### src/rtl/hazard_control.sv
// Pipeline hazard control: load-use interlock, branch flush and data-cache miss stall FSM.
// Optional perf counters are built only when HAZARD_PERF_CNT_EN is defined.
module hazard_control (
  input  logic        clock,
  input  logic        reset,
  input  logic [4:0]  id_rs1,
  input  logic [4:0]  id_rs2,
  input  logic        id_uses_rs1,
  input  logic        id_uses_rs2,
  input  logic        ex_is_load,
  input  logic [4:0]  ex_rd,
  input  logic        ex_branch_taken,
  input  logic        mem_access_valid,
  input  logic        dcache_hit,
  input  logic        dcache_fill_done,
  output logic        takebranch,
  output logic        stall,
  output logic        load_use_stall,
  output logic        dcache_stall,
  output logic        miss_timeout,
  output logic [31:0] perf_load_use_cnt,
  output logic [31:0] perf_dcache_stall_cnt,
  output logic [31:0] perf_flush_cnt
);

  typedef enum logic [1:0] {IDLE, MISS_WAIT, RESUME} miss_state_t;

  miss_state_t state, state_next;
  logic [7:0]  wait_cnt;
  logic        miss_seen;
  logic        rd_match;

  always_comb begin
    state_next   = state;
    dcache_stall = 1'b0;
    miss_seen    = mem_access_valid & ~dcache_hit;
    case (state)
      IDLE: begin
        if (miss_seen) begin
          dcache_stall = 1'b1;
          state_next   = MISS_WAIT;
        end
      end
      MISS_WAIT: begin
        dcache_stall = 1'b1;
        if (dcache_fill_done) state_next = RESUME;
      end
      // One-cycle window where a fresh miss is deliberately not seen.
      RESUME:  state_next = IDLE;
      default: state_next = IDLE;
    endcase
    if (reset) dcache_stall = 1'b0;
  end

  always_ff @(posedge clock or posedge reset) begin
    if (reset) state <= IDLE;
    else       state <= state_next;
  end

  always_ff @(posedge clock or posedge reset) begin
    if (reset) begin
      wait_cnt     <= 8'd0;
      miss_timeout <= 1'b0;
    end else begin
      if (state == IDLE && state_next == MISS_WAIT)
        wait_cnt <= 8'd0;
      else if (state == MISS_WAIT && wait_cnt != 8'hFF)
        wait_cnt <= wait_cnt + 8'd1;
      // Set on the same edge the counter lands on 255; sticky until reset.
      if (state == MISS_WAIT && wait_cnt == 8'hFE)
        miss_timeout <= 1'b1;
    end
  end

  assign rd_match = (ex_rd != 5'd0) &&
                    ((id_uses_rs1 && id_rs1 == ex_rd) || (id_uses_rs2 && id_rs2 == ex_rd));

  assign takebranch     = ex_branch_taken & ~dcache_stall & ~reset;
  assign load_use_stall = ex_is_load & rd_match & ~dcache_stall & ~ex_branch_taken & ~reset;
  assign stall          = dcache_stall | load_use_stall;

`ifdef HAZARD_PERF_CNT_EN
  function automatic logic [31:0] sat_inc(input logic [31:0] v, input logic en);
    if (en && v != 32'hFFFF_FFFF) return v + 32'd1;
    return v;
  endfunction

  always_ff @(posedge clock or posedge reset) begin
    if (reset) begin
      perf_load_use_cnt     <= 32'd0;
      perf_dcache_stall_cnt <= 32'd0;
      perf_flush_cnt        <= 32'd0;
    end else begin
      perf_load_use_cnt     <= sat_inc(perf_load_use_cnt, load_use_stall);
      perf_dcache_stall_cnt <= sat_inc(perf_dcache_stall_cnt, dcache_stall);
      perf_flush_cnt        <= sat_inc(perf_flush_cnt, takebranch);
    end
  end
`else
  assign perf_load_use_cnt     = 32'd0;
  assign perf_dcache_stall_cnt = 32'd0;
  assign perf_flush_cnt        = 32'd0;
`endif

endmodule
### config.mk
export PLATFORM = asap7
export DESIGN_NAME = hazard_control
export DESIGN_NICKNAME = d
export VERILOG_FILES = /design/src/rtl/hazard_control.sv
export SDC_FILE = /design/constraint.sdc
export NUM_CORES = 1
export LEC_CHECK = 0
export ABC_CLOCK_PERIOD_IN_PS = 210
export BUFFER_PORTS_ARGS = -buffer_cell BUFx2_ASAP7_75t_R
export CAP_MARGIN = 0
export CORE_ASPECT_RATIO = 0.75
export CORE_MARGIN = 1.5
export CORE_UTILIZATION = 36
export CORNER = TC
export CTS_CLUSTER_DIAMETER = 25
export DETAILED_ROUTE_END_ITERATION = 10
export GPL_TIMING_DRIVEN = 0
export PLACE_DENSITY_LB_ADDON = 0.25
export SYNTH_ARGS = -nofsm -noshare
export SYNTH_HDL_FRONTEND = slang
export SYNTH_SLANG_ARGS = --single-unit
### constraint.sdc
# times in ps, capacitances in fF
create_clock -name clock -period 210 [get_ports clock]
set_input_delay 10.5 -clock clock [delete_from_list [all_inputs] [get_ports clock]]
set_output_delay 10.5 -clock clock [all_outputs]
set_load 0.5 [all_outputs]
---- After elaboration in Yosys (flattened, before gate mapping) ----
Cells that the tools add are included.
cells by class
  add/sub/neg operators ................... 1
  eq/ne operators ......................... 6
  muxes and demuxes ....................... 8
  bitwise operators ....................... 12
  reduce and logical (&&, ||, !) cells .... 10
operator list
  cell                                                                   count
  8-bit 2-to-1 mux                                                       2
  5-bit equality test                                                    2
  8-bit by 1-bit adder with 8-bit output, second input constant          1
  8-bit equality test, second input constant                             1
  8-bit inequality test, second input constant                           1
  1-bit AND                                                              7
  1-bit logical AND                                                      6
  5-bit nonzero test                                                     1
  2-bit by 1-bit equality test with 1-bit output, second input constant  2
  2-bit 2-to-1 mux                                                       2
  1-bit NOT                                                              4
  2-bit case mux with 2 select lines                                     1
  2-bit logical NOT                                                      1
  1-bit 2-to-1 mux                                                       2
  1-bit case mux with 2 select lines                                     1
  2-bit nonzero test                                                     1
  1-bit logical OR                                                       1
  1-bit bitwise OR                                                       1
word-level totals
  bits in registers ....................... 11
  input port bits ......................... 24
  output and inout bits ................... 101
  word-level logic and storage cells ...... 40

---- Depth between registers and ports, before layout ----
Gate-level depths: netlist of the first run.
  depth after elaboration ................. 10
  depth in mapped cells ................... 5
  mapped depth without buffers ............ 5

---- Least setup slack after synthesis of the first run ----
Ideal clock, no wire load.
  path type ............................... register -> register
  start ................................... register wait_cnt[6]
  end ..................................... register wait_cnt[3]
  setup time .............................. 18.6 ps
  arrival time ............................ 217.6 ps
  slack ................................... -26.3 ps
  stages on the path, launching flop included .. 6
  buffers on the path ..................... 0
  clock period less this slack ............ 236.3 ps
  cells stage by stage .................... DFFASRHQNx1 > OR3x1 > NOR2x2 > OR5x2 > XOR2x2 > AND2x4
on the way
  word-level cells in the longest chain between the ends .. 3
ends and longest elaborated chain
  element                       line  RTL
  from (decl)                   29    logic [7:0] wait_cnt;
  from (signal assigned)        68    wait_cnt <= wait_cnt + 8'd1;
  8-bit inequality test         67    else if (state == MISS_WAIT && wait_cnt != 8'hFF)
  1-bit logical AND             67
  2-bit nonzero test (no line)  --
No other way between the ends.
A chain may end at the register's enable or synchronous reset.

---- Worst setup path after layout of the first run ----
  start ................................... register state[0]
  end ..................................... output port load_use_stall
on the way
  word-level cells in the longest chain between the ends .. 7
  elaborated cells on any way between the ends .. 8
  classes of those cells .................. eq/ne: 1; mux: 2; bitwise: 4; reduce/logical: 1
ends and longest elaborated chain
  element                                                                              line  RTL
  from (decl)                                                                          28    miss_state_t state, state_next;
  from (signal assigned)                                                               57    else state <= state_next;
  2-bit by 1-bit equality test with 1-bit output or 2-bit logical NOT (tied branches)  37    case (state)
  1-bit case mux with 2 select lines *                                                 37
  1-bit 2-to-1 mux *                                                                   52    if (reset) dcache_stall = 1'b0;
  1-bit NOT *                                                                          79    assign load_use_stall = ex_is_load & rd_match & ~dcache_stall & ~ex_branch_taken & ~reset;
  1-bit AND * (3 in a row)                                                             79
  to (decl)                                                                            18    output logic load_use_stall,
Mark *: on every way between the ends. The rest lies on a longest branch, timed or not.

==> results of run 1 <==
worst max path at each step:
stage	startpoint	to	slack [ps]
2_1_floorplan	wait_cnt[1]$_DFFE_PP0P_	wait_cnt[3]$_DFFE_PP0P_	-23
3_3_place_gp	state[0]$_DFF_PP0_	wait_cnt[3]$_DFFE_PP0P_	-30
3_5_place_dp	state[0]$_DFF_PP0_	wait_cnt[3]$_DFFE_PP0P_	-29
4_1_cts	state[0]$_DFF_PP0_	load_use_stall	-35
5_1_grt	state[0]$_DFF_PP0_	load_use_stall	-41
6_report	state[0]$_DFF_PP0_	load_use_stall	-33
sequential cells by signal, summed over array words and instances (netlist names):
register      cells
miss_timeout      1
wait_cnt          8
state             2
metal layers:
metal | wire (um) | up-vias | global-route usage [%]
M1 | - | 659 | -
M2 | 134 | 644 | 9.23
M3 | 186 | 141 | 9.11
M4 | 58 | 76 | 3.36
M5 | 71 | 0 | 5.07
M6 | 0 | 0 | 0
M7 | 0 | - | 0
logic make-up after synthesis:
family / synth area share, %
xor+xnor: 11.4
compound gates: 5.76
buf+inv: 40.6
flops: 22.9
other cells: 0.480
simple gates: 18.9
Yosys cell counts (all sizes together):
cell / count
AO21: 4
INV: 9
OA211: 2
NOR2: 4
BUF: 96
AND5: 2
AOI21: 1
AND3: 4
OR2: 1
DFFASRHQN: 11
XNOR2: 9
AND4: 2
OR5: 2
OR4: 4
TIEHI: 1
OR3: 4
AND2: 7
OAI21: 1
OA21: 1
AO32: 1
NAND2: 3
TIELO: 1
XOR2: 4
worst reg2reg max path, stage delays in order (launching register included):
cell,delay [ps]
DFFASRHQNx1,67
INVx2,15
BUFx3,22
NAND2x2,14
OR5x2,58
XOR2x2,36
AND2x4,18
what timing repair did:
| item | CTS | global route |
|---|---|---|
| setup buffers | 12 | 1 |
| hold buffers | 3 | 0 |
| pin swaps | 9 | 5 |
| resized for setup | 6 | 0 |
| endpoints found under the setup margin | 12 | 12 |
| endpoints found under the hold margin | 13 | 0 |
power groups by stage:
stage                     clock network, uW  registers, uW  logic (uW)
after floorplan                           0           66.7        79.9
after global placement                    0           68.3        93.9
after detailed placement                  0           68.5        93.8
after CTS                              40.3           64.7         117
after global routing                   42.0           66.0         128
final                                  39.5           64.8         120
cell type report:
| cell class | count | area share, % |
|---|---|---|
| clock buffer | 4 | 1.04 |
| tie | 107 | 16.8 |
| inverter | 9 | 1.46 |
| tap | 44 | 4.60 |
| buffer | 96 | 25.1 |
| multi-input combinational | 56 | 23.8 |
| timing repair buffer | 44 | 12.4 |
| sequential | 11 | 14.9 |
metrics by stage:
step / area [um^2] / worst slack (ps) / utilization, % / hold slack (ps)
after global placement: 26.1 / -29.6 / 54.0 / 25.4
after global routing: 27.9 / -40.6 / 57.6 / 2.83
after CTS: 27.8 / -34.8 / 57.5 / 3.09
after detailed placement: 26.1 / -29.4 / 54.0 / 25.5
after floorplan: 22.8 / -22.5 / - / 6.87
final: 27.9 / -32.5 / 57.6 / 3.18
==> metrics.txt, run 1 <==
status=finished, violations left; failing checks=negative setup slack; Detailed Place HPWL=410 um; setup TNS=-222 ps; sequential share of power=28.8%; CP top delay family=simple AND/OR/NAND/NOR gates; Final WS setup=-32.5 ps; cell row count=22; Diodes inserted=0; max cap viols=0; Worst R2R Path Depth=6; period utilization=115%; area growth from synthesis to layout=53.2%; placed cell count=351; routed vias=1,520; Layout Cells excl Fill=371; Crit Path Category=reg2out; Lkg Pwr=0.0261 uW; min-delay src=dcache_fill_done; FMAX=4120 MHz; unrepaired setup endpoints after global routing=true; number of port buffers=28; clk slew on worst S/H paths=22 ps; crit start category=flip-flop; Initial Util=37.6%; Fin. Hold Viols=0; io pins=125; Peak VDD IR=3.04 mV; WL final=450 um; FF/Latch Area=4.17 um^2; GPL Wtd Cong=0.510; Slew Limit Fails=0; highest-count cells in the layout ignoring fill and taps=BUFx2, TIELOx1, BUFx3; fin nets=~350; Slew HR=roughly two thirds; worst skew pair latency=a little over 40 ps; Synth Warn #=1; drc violations=0; CP cell instances=INVx2 -> AND2x2 -> OR2x2 -> NOR2x1 -> AND5x2 -> BUFx3; CP arrival=around 230 ps; Sw Share=between 30% and 40%; P per Cell Area=8050 nW/um^2; Pwr Total=225 uW; GRT Total Usage=about 5.4%; largest cells by area after synthesis=BUFx2, DFFASRHQNx1, XNOR2x2; post-route ant nets=0; Num CTS Buffers=3; core area=48.4 um^2; Avg Vias per Cell=4.10; Synth Register Bits=11; 1st-iter DRT viols=10; Power Internal=between 150 and 200 uW; area of the multi-input gates=6.63 um^2; maximum clock insertion buffer count=2; Comb power frac=53.6%; Clk network pwr share=between 10% and 20%; slowest stage delay, CP=65 ps; sequential cell area fraction in the yosys report=22.9%; H-tree depth=1; first-pass GRT wire length=about 700 um; Syn Inst Count=174; Detailed Routing Iterations Pass 1=2; Tmin final=about 240 ps; Die Width=11.2 um; CP Buf/Inv Count=2; synthesized area per cell=0.105 um^2; fraction of layout cells with a size suffix above 1=between 50% and 60%; largest net degree at the start of global routing=15; fill count=292; slowest cell on the critical path=DFFASRHQNx1; Worst setup EP type=output pin; WP depth=6; die area=103 um^2; Wirelength per Cell=approximately 1.2 um; Worst Path Required=200 ps; Die Y=9.16 um; Fin Clk Skew=~3.7 ps; # setup viols final=11; cell taking the most area after synthesis=BUFx2; worst hold stages=3; Sink Count=11; commonest non-fill, non-tap cell in the layout=BUFx2; R2R setup slack=-32 ps; Sw Pwr=74.5 uW; CTS root buf=BUFx2; gr ovfl total=0; Unique masters post-synth=29; Hold Path End=state[1]$_DFF_PP0_; Mapped Area=18.2 um^2; R2R Path End=wait_cnt[3]$_DFFE_PP0P_; CTS tree=done; Critical R2R Launch=state[0]$_DFF_PP0_; Slew @ Worst Pin=106 ps; vias in the first global route=1,469; HP Class=in2reg; critical path peak fanout=3; post-synth top area share=38.4%
No activity file was read; power rests on OpenSTA's default activity.
==> inputs of run 2 (changes only) <==
--- a/config.mk
+++ b/config.mk
@@ -15,7 +15,9 @@
 export CTS_CLUSTER_DIAMETER = 25
 export DETAILED_ROUTE_END_ITERATION = 10
 export GPL_TIMING_DRIVEN = 0
+export MAX_ROUTING_LAYER = M5
 export PLACE_DENSITY_LB_ADDON = 0.25
+export RECOVER_POWER = 100
 export SYNTH_ARGS = -nofsm -noshare
 export SYNTH_HDL_FRONTEND = slang
 export SYNTH_SLANG_ARGS = --single-unit
==> run 2 against run 1 <==
Against the previous run:
- the run still ends with negative setup slack unresolved
- sequential share of layout area is essentially flat
- count of clock-buffer cells in the layout stayed put
- register-to-register slack about the same
- total power is essentially flat
- clock skew decreased by 0.39 ps
- largest cell class unchanged
==> metrics.txt, run 2 (synthesis gave the netlist of run 1 again) <==
post-route ant nets=0 (unchanged); Worst Path Required=200 ps (about the same); design area=27.9 um^2 (about the same); setup TNS=-217 ps (+4.24 ps); CP arrival=232 ps (about the same); max cap viols=0 (unchanged); CTS root buf=BUFx2; fin nets=352 (unchanged); sequential share of power=28.9% (about the same); routed vias=1,527 (+0.46%); Sw Pwr=74.4 uW (about the same); gr ovfl total=0 (unchanged); Slew HR=66.9% (about the same); first-pass GRT wire length=698 um (-2.2%); die area=103 um^2 (unchanged); CTS tree=done; period utilization=116% (+0.14 points); fill count=293 (+0.34%); Diodes inserted=0 (unchanged); dpl ws=-29.4 ps (-0.0276 ps); Die Y=9.16 um (unchanged); clk slew on worst S/H paths=22 ps (about the same); Tmin final=243 ps (+0.284 ps); WL final=452 um (+0.44%); Clk network pwr share=17.6% (about the same); area growth from synthesis to layout=53.1% (about the same); status=finished, violations left; Sink Count=11 (unchanged); Hold Slack=3.46 ps (+0.276 ps); cell row count=22 (unchanged); Num CTS Buffers=3 (unchanged); Finished Core Util=57.6% (about the same); Peak VDD IR=3.04 mV (about the same); largest net degree at the start of global routing=15 (unchanged); Slew @ Worst Pin=106 ps (-0.0161 ps); GRT Total Usage=6.95% (+1.6 points); Die Width=11.2 um (unchanged); vias in the first global route=1,526 (+3.9%); Comb power frac=53.5% (about the same); # setup viols final=11 (unchanged); Final WS setup=-32.8 ps (-0.284 ps); Sw Share=33.1% (about the same); maximum clock insertion buffer count=2 (unchanged); max reg flops=8 (unchanged); crit start category=flip-flop; commonest non-fill, non-tap cell in the layout=BUFx2; Detailed Routing Iterations Pass 1=2 (unchanged); H-tree depth=1 (unchanged); Lkg Pwr=0.0260 uW (-0.19%); fraction of layout cells with a size suffix above 1=54.1% (unchanged); number of port buffers=28 (unchanged); critical path peak fanout=3 (unchanged); drc violations=0 (unchanged); 1st-iter DRT viols=9 (-1); Power Internal=150 uW (-0.12%); io pins=125 (unchanged); Slew Limit Fails=0 (unchanged); core area=48.4 um^2 (unchanged); biggest regs=wait_cnt x8, state x2, miss_timeout x1; FMAX=4120 MHz (-0.12%); Fin Clk Skew=3.30 ps (-0.389 ps); failing checks=negative setup slack; unrepaired setup endpoints after global routing=true; worst skew pair latency=40 ps (about the same); Most flops, register=wait_cnt; Initial Util=37.6% (unchanged); highest-count cells in the layout ignoring fill and taps=BUFx2, TIELOx1, BUFx3; Wirelength per Cell=1.22 um (+0.44%); post-place instance area=26.1 um^2 (unchanged); P per Cell Area=8050 nW/um^2 (about the same); HP Class=in2reg; Avg Vias per Cell=4.12 (+0.46%); Worst setup EP type=output pin; Crit Path Category=reg2out; GPL Wtd Cong=0.548 (+7.5%); Detailed Place HPWL=410 um (unchanged); Fin. Hold Viols=0 (unchanged)
run 2: power by group through the flow:
stage	clock network (uW)	logic [uW]	registers [uW]
floorplan	0	79.9	66.7
global placement	0	93.9	68.3
detailed placement	0	93.8	68.5
CTS	40.3	117	64.7
global route	42.0	128	66.0
finish	39.6	120	64.8
run 2: path summary, 6_finish.rpt:
check | startpoint | to | slack [ps] | cells past startpoint
max in group asynchronous | reset | wait_cnt[7]$_DFFE_PP0P_ | 173 | 3
max reg2reg | state[0]$_DFF_PP0_ | wait_cnt[3]$_DFFE_PP0P_ | -32 | 6
min | dcache_fill_done | state[1]$_DFF_PP0_ | 3 | 3
min reg2reg | miss_timeout$_DFFE_PP0P_ | miss_timeout$_DFFE_PP0P_ | 67 | 2
max | state[0]$_DFF_PP0_ | load_use_stall | -33 | 6
min in group asynchronous | reset | state[0]$_DFF_PP0_ | 10 | 3
run 2: cell type report:
type / count / area [um^2] / share of cell area (%)
clock buffer: 4 / 0.292 / 1.04
inverter: 9 / 0.408 / 1.46
buffer: 96 / 7.00 / 25.1
sequential: 11 / 4.17 / 14.9
multi-input combinational: 56 / 6.63 / 23.8
timing repair buffer: 44 / 3.44 / 12.3
tie: 107 / 4.68 / 16.8
tap: 44 / 1.28 / 4.60
run 2: stage by stage:
step / cells / power, uW
6_report: 371 / 225
5_1_grt: 371 / 236
4_1_cts: 370 / 222
3_5_place_dp: 351 / 162
3_3_place_gp: 351 / 162
2_1_floorplan: 279 / 147
run 2: per-layer routing:
metal	part of all wire, %	global-route usage (%)	routed length, um
M2	32	9.72	143
M3	38	8.13	170
M4	11	2.81	49
M5	20	6.38	89
M6	0	-	0
M7	0	-	0
run 2: repair_timing:
item / 4_1_cts / 5_1_grt
resized for setup: 6 / 0
hold buffers: 3 / 0
setup buffers: 12 / 1
endpoints found under the setup margin: 12 / 12
hold endpoints to repair: 13 / 0
pin swaps: 9 / 5
run 2: worst max-delay path: stages (launching register included):
cell,delay (ps)
DFFASRHQNx1,65
INVx2,13
AND2x2,23
OR2x2,26
NOR2x1,15
AND5x2,33
BUFx3,17
==> inputs of run 3 (changes only) <==
--- a/config.mk
+++ b/config.mk
@@ -18,6 +18,7 @@
 export MAX_ROUTING_LAYER = M5
 export PLACE_DENSITY_LB_ADDON = 0.25
 export RECOVER_POWER = 100
+export SKIP_LAST_GASP = 1
 export SYNTH_ARGS = -nofsm -noshare
 export SYNTH_HDL_FRONTEND = slang
 export SYNTH_SLANG_ARGS = --single-unit
==> run 3 against run 2 <==
Against the previous run:
- the flow still finishes with violations (negative setup slack)
- critical endpoint unchanged
- cell area barely moved
- highest routed layer unchanged
- setup slack about the same
- largest cell class unchanged
- maximum frequency about the same
- sequential share of layout area about the same
- flip-flop and latch count unchanged
- critical path type unchanged
==> metrics.txt, run 3 (synthesis gave the netlist of run 1 again) <==
Pwr Total=224 uW (about the same); Diodes inserted=0 (unchanged); Hold Path End=state[1]$_DFF_PP0_; commonest non-fill, non-tap cell in the layout=BUFx2; 1st-iter DRT viols=9 (unchanged); max cap viols=0 (unchanged); Tmin final=243 ps (+0.0320 ps); FF/Latch Area=4.17 um^2 (unchanged); Finished Core Util=57.6% (about the same); Fin Clk Skew=3.30 ps (unchanged); Hold Slack=3.46 ps (unchanged); post-place instance area=26.1 um^2 (unchanged); Lkg Pwr=0.0260 uW (-0.19%); dpl ws=-29.4 ps (unchanged); max reg flops=8 (unchanged); Sink Count=11 (unchanged); unrepaired setup endpoints after global routing=true; Fin. Hold Viols=0 (unchanged); FMAX=4120 MHz (about the same); Most flops, register=wait_cnt; highest-count cells in the layout ignoring fill and taps=BUFx2, TIELOx1, BUFx3; Worst Path Required=200 ps (about the same); Worst setup EP type=output pin; WP depth=6 (unchanged); io pins=125 (unchanged); CP top delay family=simple AND/OR/NAND/NOR gates; routed vias=1,527 (unchanged); # setup viols final=11 (unchanged); period utilization=116% (about the same); Slew @ Worst Pin=106 ps (unchanged); Detailed Routing Iterations Pass 1=2 (unchanged); Final WS setup=-32.8 ps (-0.0320 ps); fraction of layout cells with a size suffix above 1=54.1% (unchanged); first-pass GRT wire length=698 um (unchanged); GPL Wtd Cong=0.548 (unchanged); worst skew pair latency=40 ps (about the same); area growth from synthesis to layout=53.0% (about the same); failing checks=negative setup slack; slowest cell on the critical path=DFFASRHQNx1; Slew Limit Fails=0 (unchanged); slowest stage delay, CP=65 ps (about the same); Peak VDD IR=3.04 mV (about the same); crit start category=flip-flop; fin nets=352 (unchanged); worst hold stages=3 (unchanged); Avg Vias per Cell=4.12 (unchanged); GRT Total Usage=6.95% (unchanged); Die Width=11.2 um (unchanged); DR WL M3=170 um (unchanged); Wirelength per Cell=1.22 um (unchanged); Crit Path Category=reg2out; P per Cell Area=8040 nW/um^2 (about the same); status=finished, violations left; Die Y=9.16 um (unchanged); maximum clock insertion buffer count=2 (unchanged); vias in the first global route=1,526 (unchanged); CTS root buf=BUFx2; clk slew on worst S/H paths=22 ps (about the same); Worst R2R Path Depth=6 (unchanged); CP Buf/Inv Count=2 (unchanged); number of port buffers=28 (unchanged); CP arrival=232 ps (about the same); R2R setup slack=-32 ps (about the same); H-tree depth=1 (unchanged); largest net degree at the start of global routing=15 (unchanged); Detailed Place HPWL=410 um (unchanged); die area=103 um^2 (unchanged); HP Class=in2reg; R2R Path End=wait_cnt[3]$_DFFE_PP0P_; cell row count=22 (unchanged); drc violations=0 (unchanged); WL final=452 um (unchanged); min-delay src=dcache_fill_done; biggest regs=wait_cnt x8, state x2, miss_timeout x1; CTS tree=done; Critical R2R Launch=state[0]$_DFF_PP0_; design area=27.9 um^2 (about the same); core area=48.4 um^2 (unchanged); Slew HR=66.9% (unchanged); Num CTS Buffers=3 (unchanged); gr ovfl total=0 (unchanged); critical path peak fanout=3 (unchanged); area of the multi-input gates=6.63 um^2 (unchanged); WL M2=143 um (unchanged); CP cell instances=INVx2 -> AND2x2 -> OR2x2 -> NOR2x1 -> AND5x2 -> BUFx3; post-route ant nets=0 (unchanged); M4 wire length=49 um (unchanged); Initial Util=37.6% (unchanged); fill count=294 (+0.34%)
run 3: changes by cell type in the layout (fill, tap and decap cells not counted):
cell	previous run	this run
BUFx3	16	15
BUFx2	128	129
run 3: repair_timing:
action,4_1_cts,5_1_grt
resized for setup,5,0
cloned,0,0
setup buffers,12,1
hold endpoints to repair,13,0
endpoints found under the setup margin,12,12
pin swaps,9,5
hold buffers,3,0
run 3: worst max path at each step:
stage	to	startpoint	slack, ps
finish	load_use_stall	state[0]$_DFF_PP0_	-33
global route	load_use_stall	state[0]$_DFF_PP0_	-41
CTS	load_use_stall	state[0]$_DFF_PP0_	-35
detailed placement	wait_cnt[3]$_DFFE_PP0P_	state[0]$_DFF_PP0_	-29
global placement	wait_cnt[3]$_DFFE_PP0P_	state[0]$_DFF_PP0_	-30
floorplan	wait_cnt[3]$_DFFE_PP0P_	wait_cnt[1]$_DFFE_PP0P_	-23
run 3: layout make-up:
class                           count  share of cell area, %
Buffer                             96                   25.1
Multi-Input combinational cell     56                   23.8
Tie cell                          107                   16.8
Sequential cell                    11                   15.0
Timing Repair Buffer               44                   12.3
Tap cell                           44                   4.60
Inverter                            9                   1.46
Clock buffer                        4                   1.05
run 3: report_power, final:
part           switching, uW  internal [uW]
combinational           43.6           76.4
sequential              10.5           54.3
clock                   20.3           19.3
run 3: stage by stage:
step                      cells  TNS (ps)
after floorplan             279     -99.3
after global placement      351      -156
after detailed placement    351      -160
after CTS                   370      -227
after global routing        371      -295
final                       371      -219
run 3: tightest hold or removal path, cell delays in order:
cell and delay [ps]:
BUFx2 15, BUFx2 18, AND3x1 16
run 3: metal layers:
layer / GRT usage (%) / share of wire, %
M7: - / 0
M4: 2.81 / 11
M5: 6.38 / 20
M3: 8.13 / 38
M6: - / 0
M2: 9.72 / 32
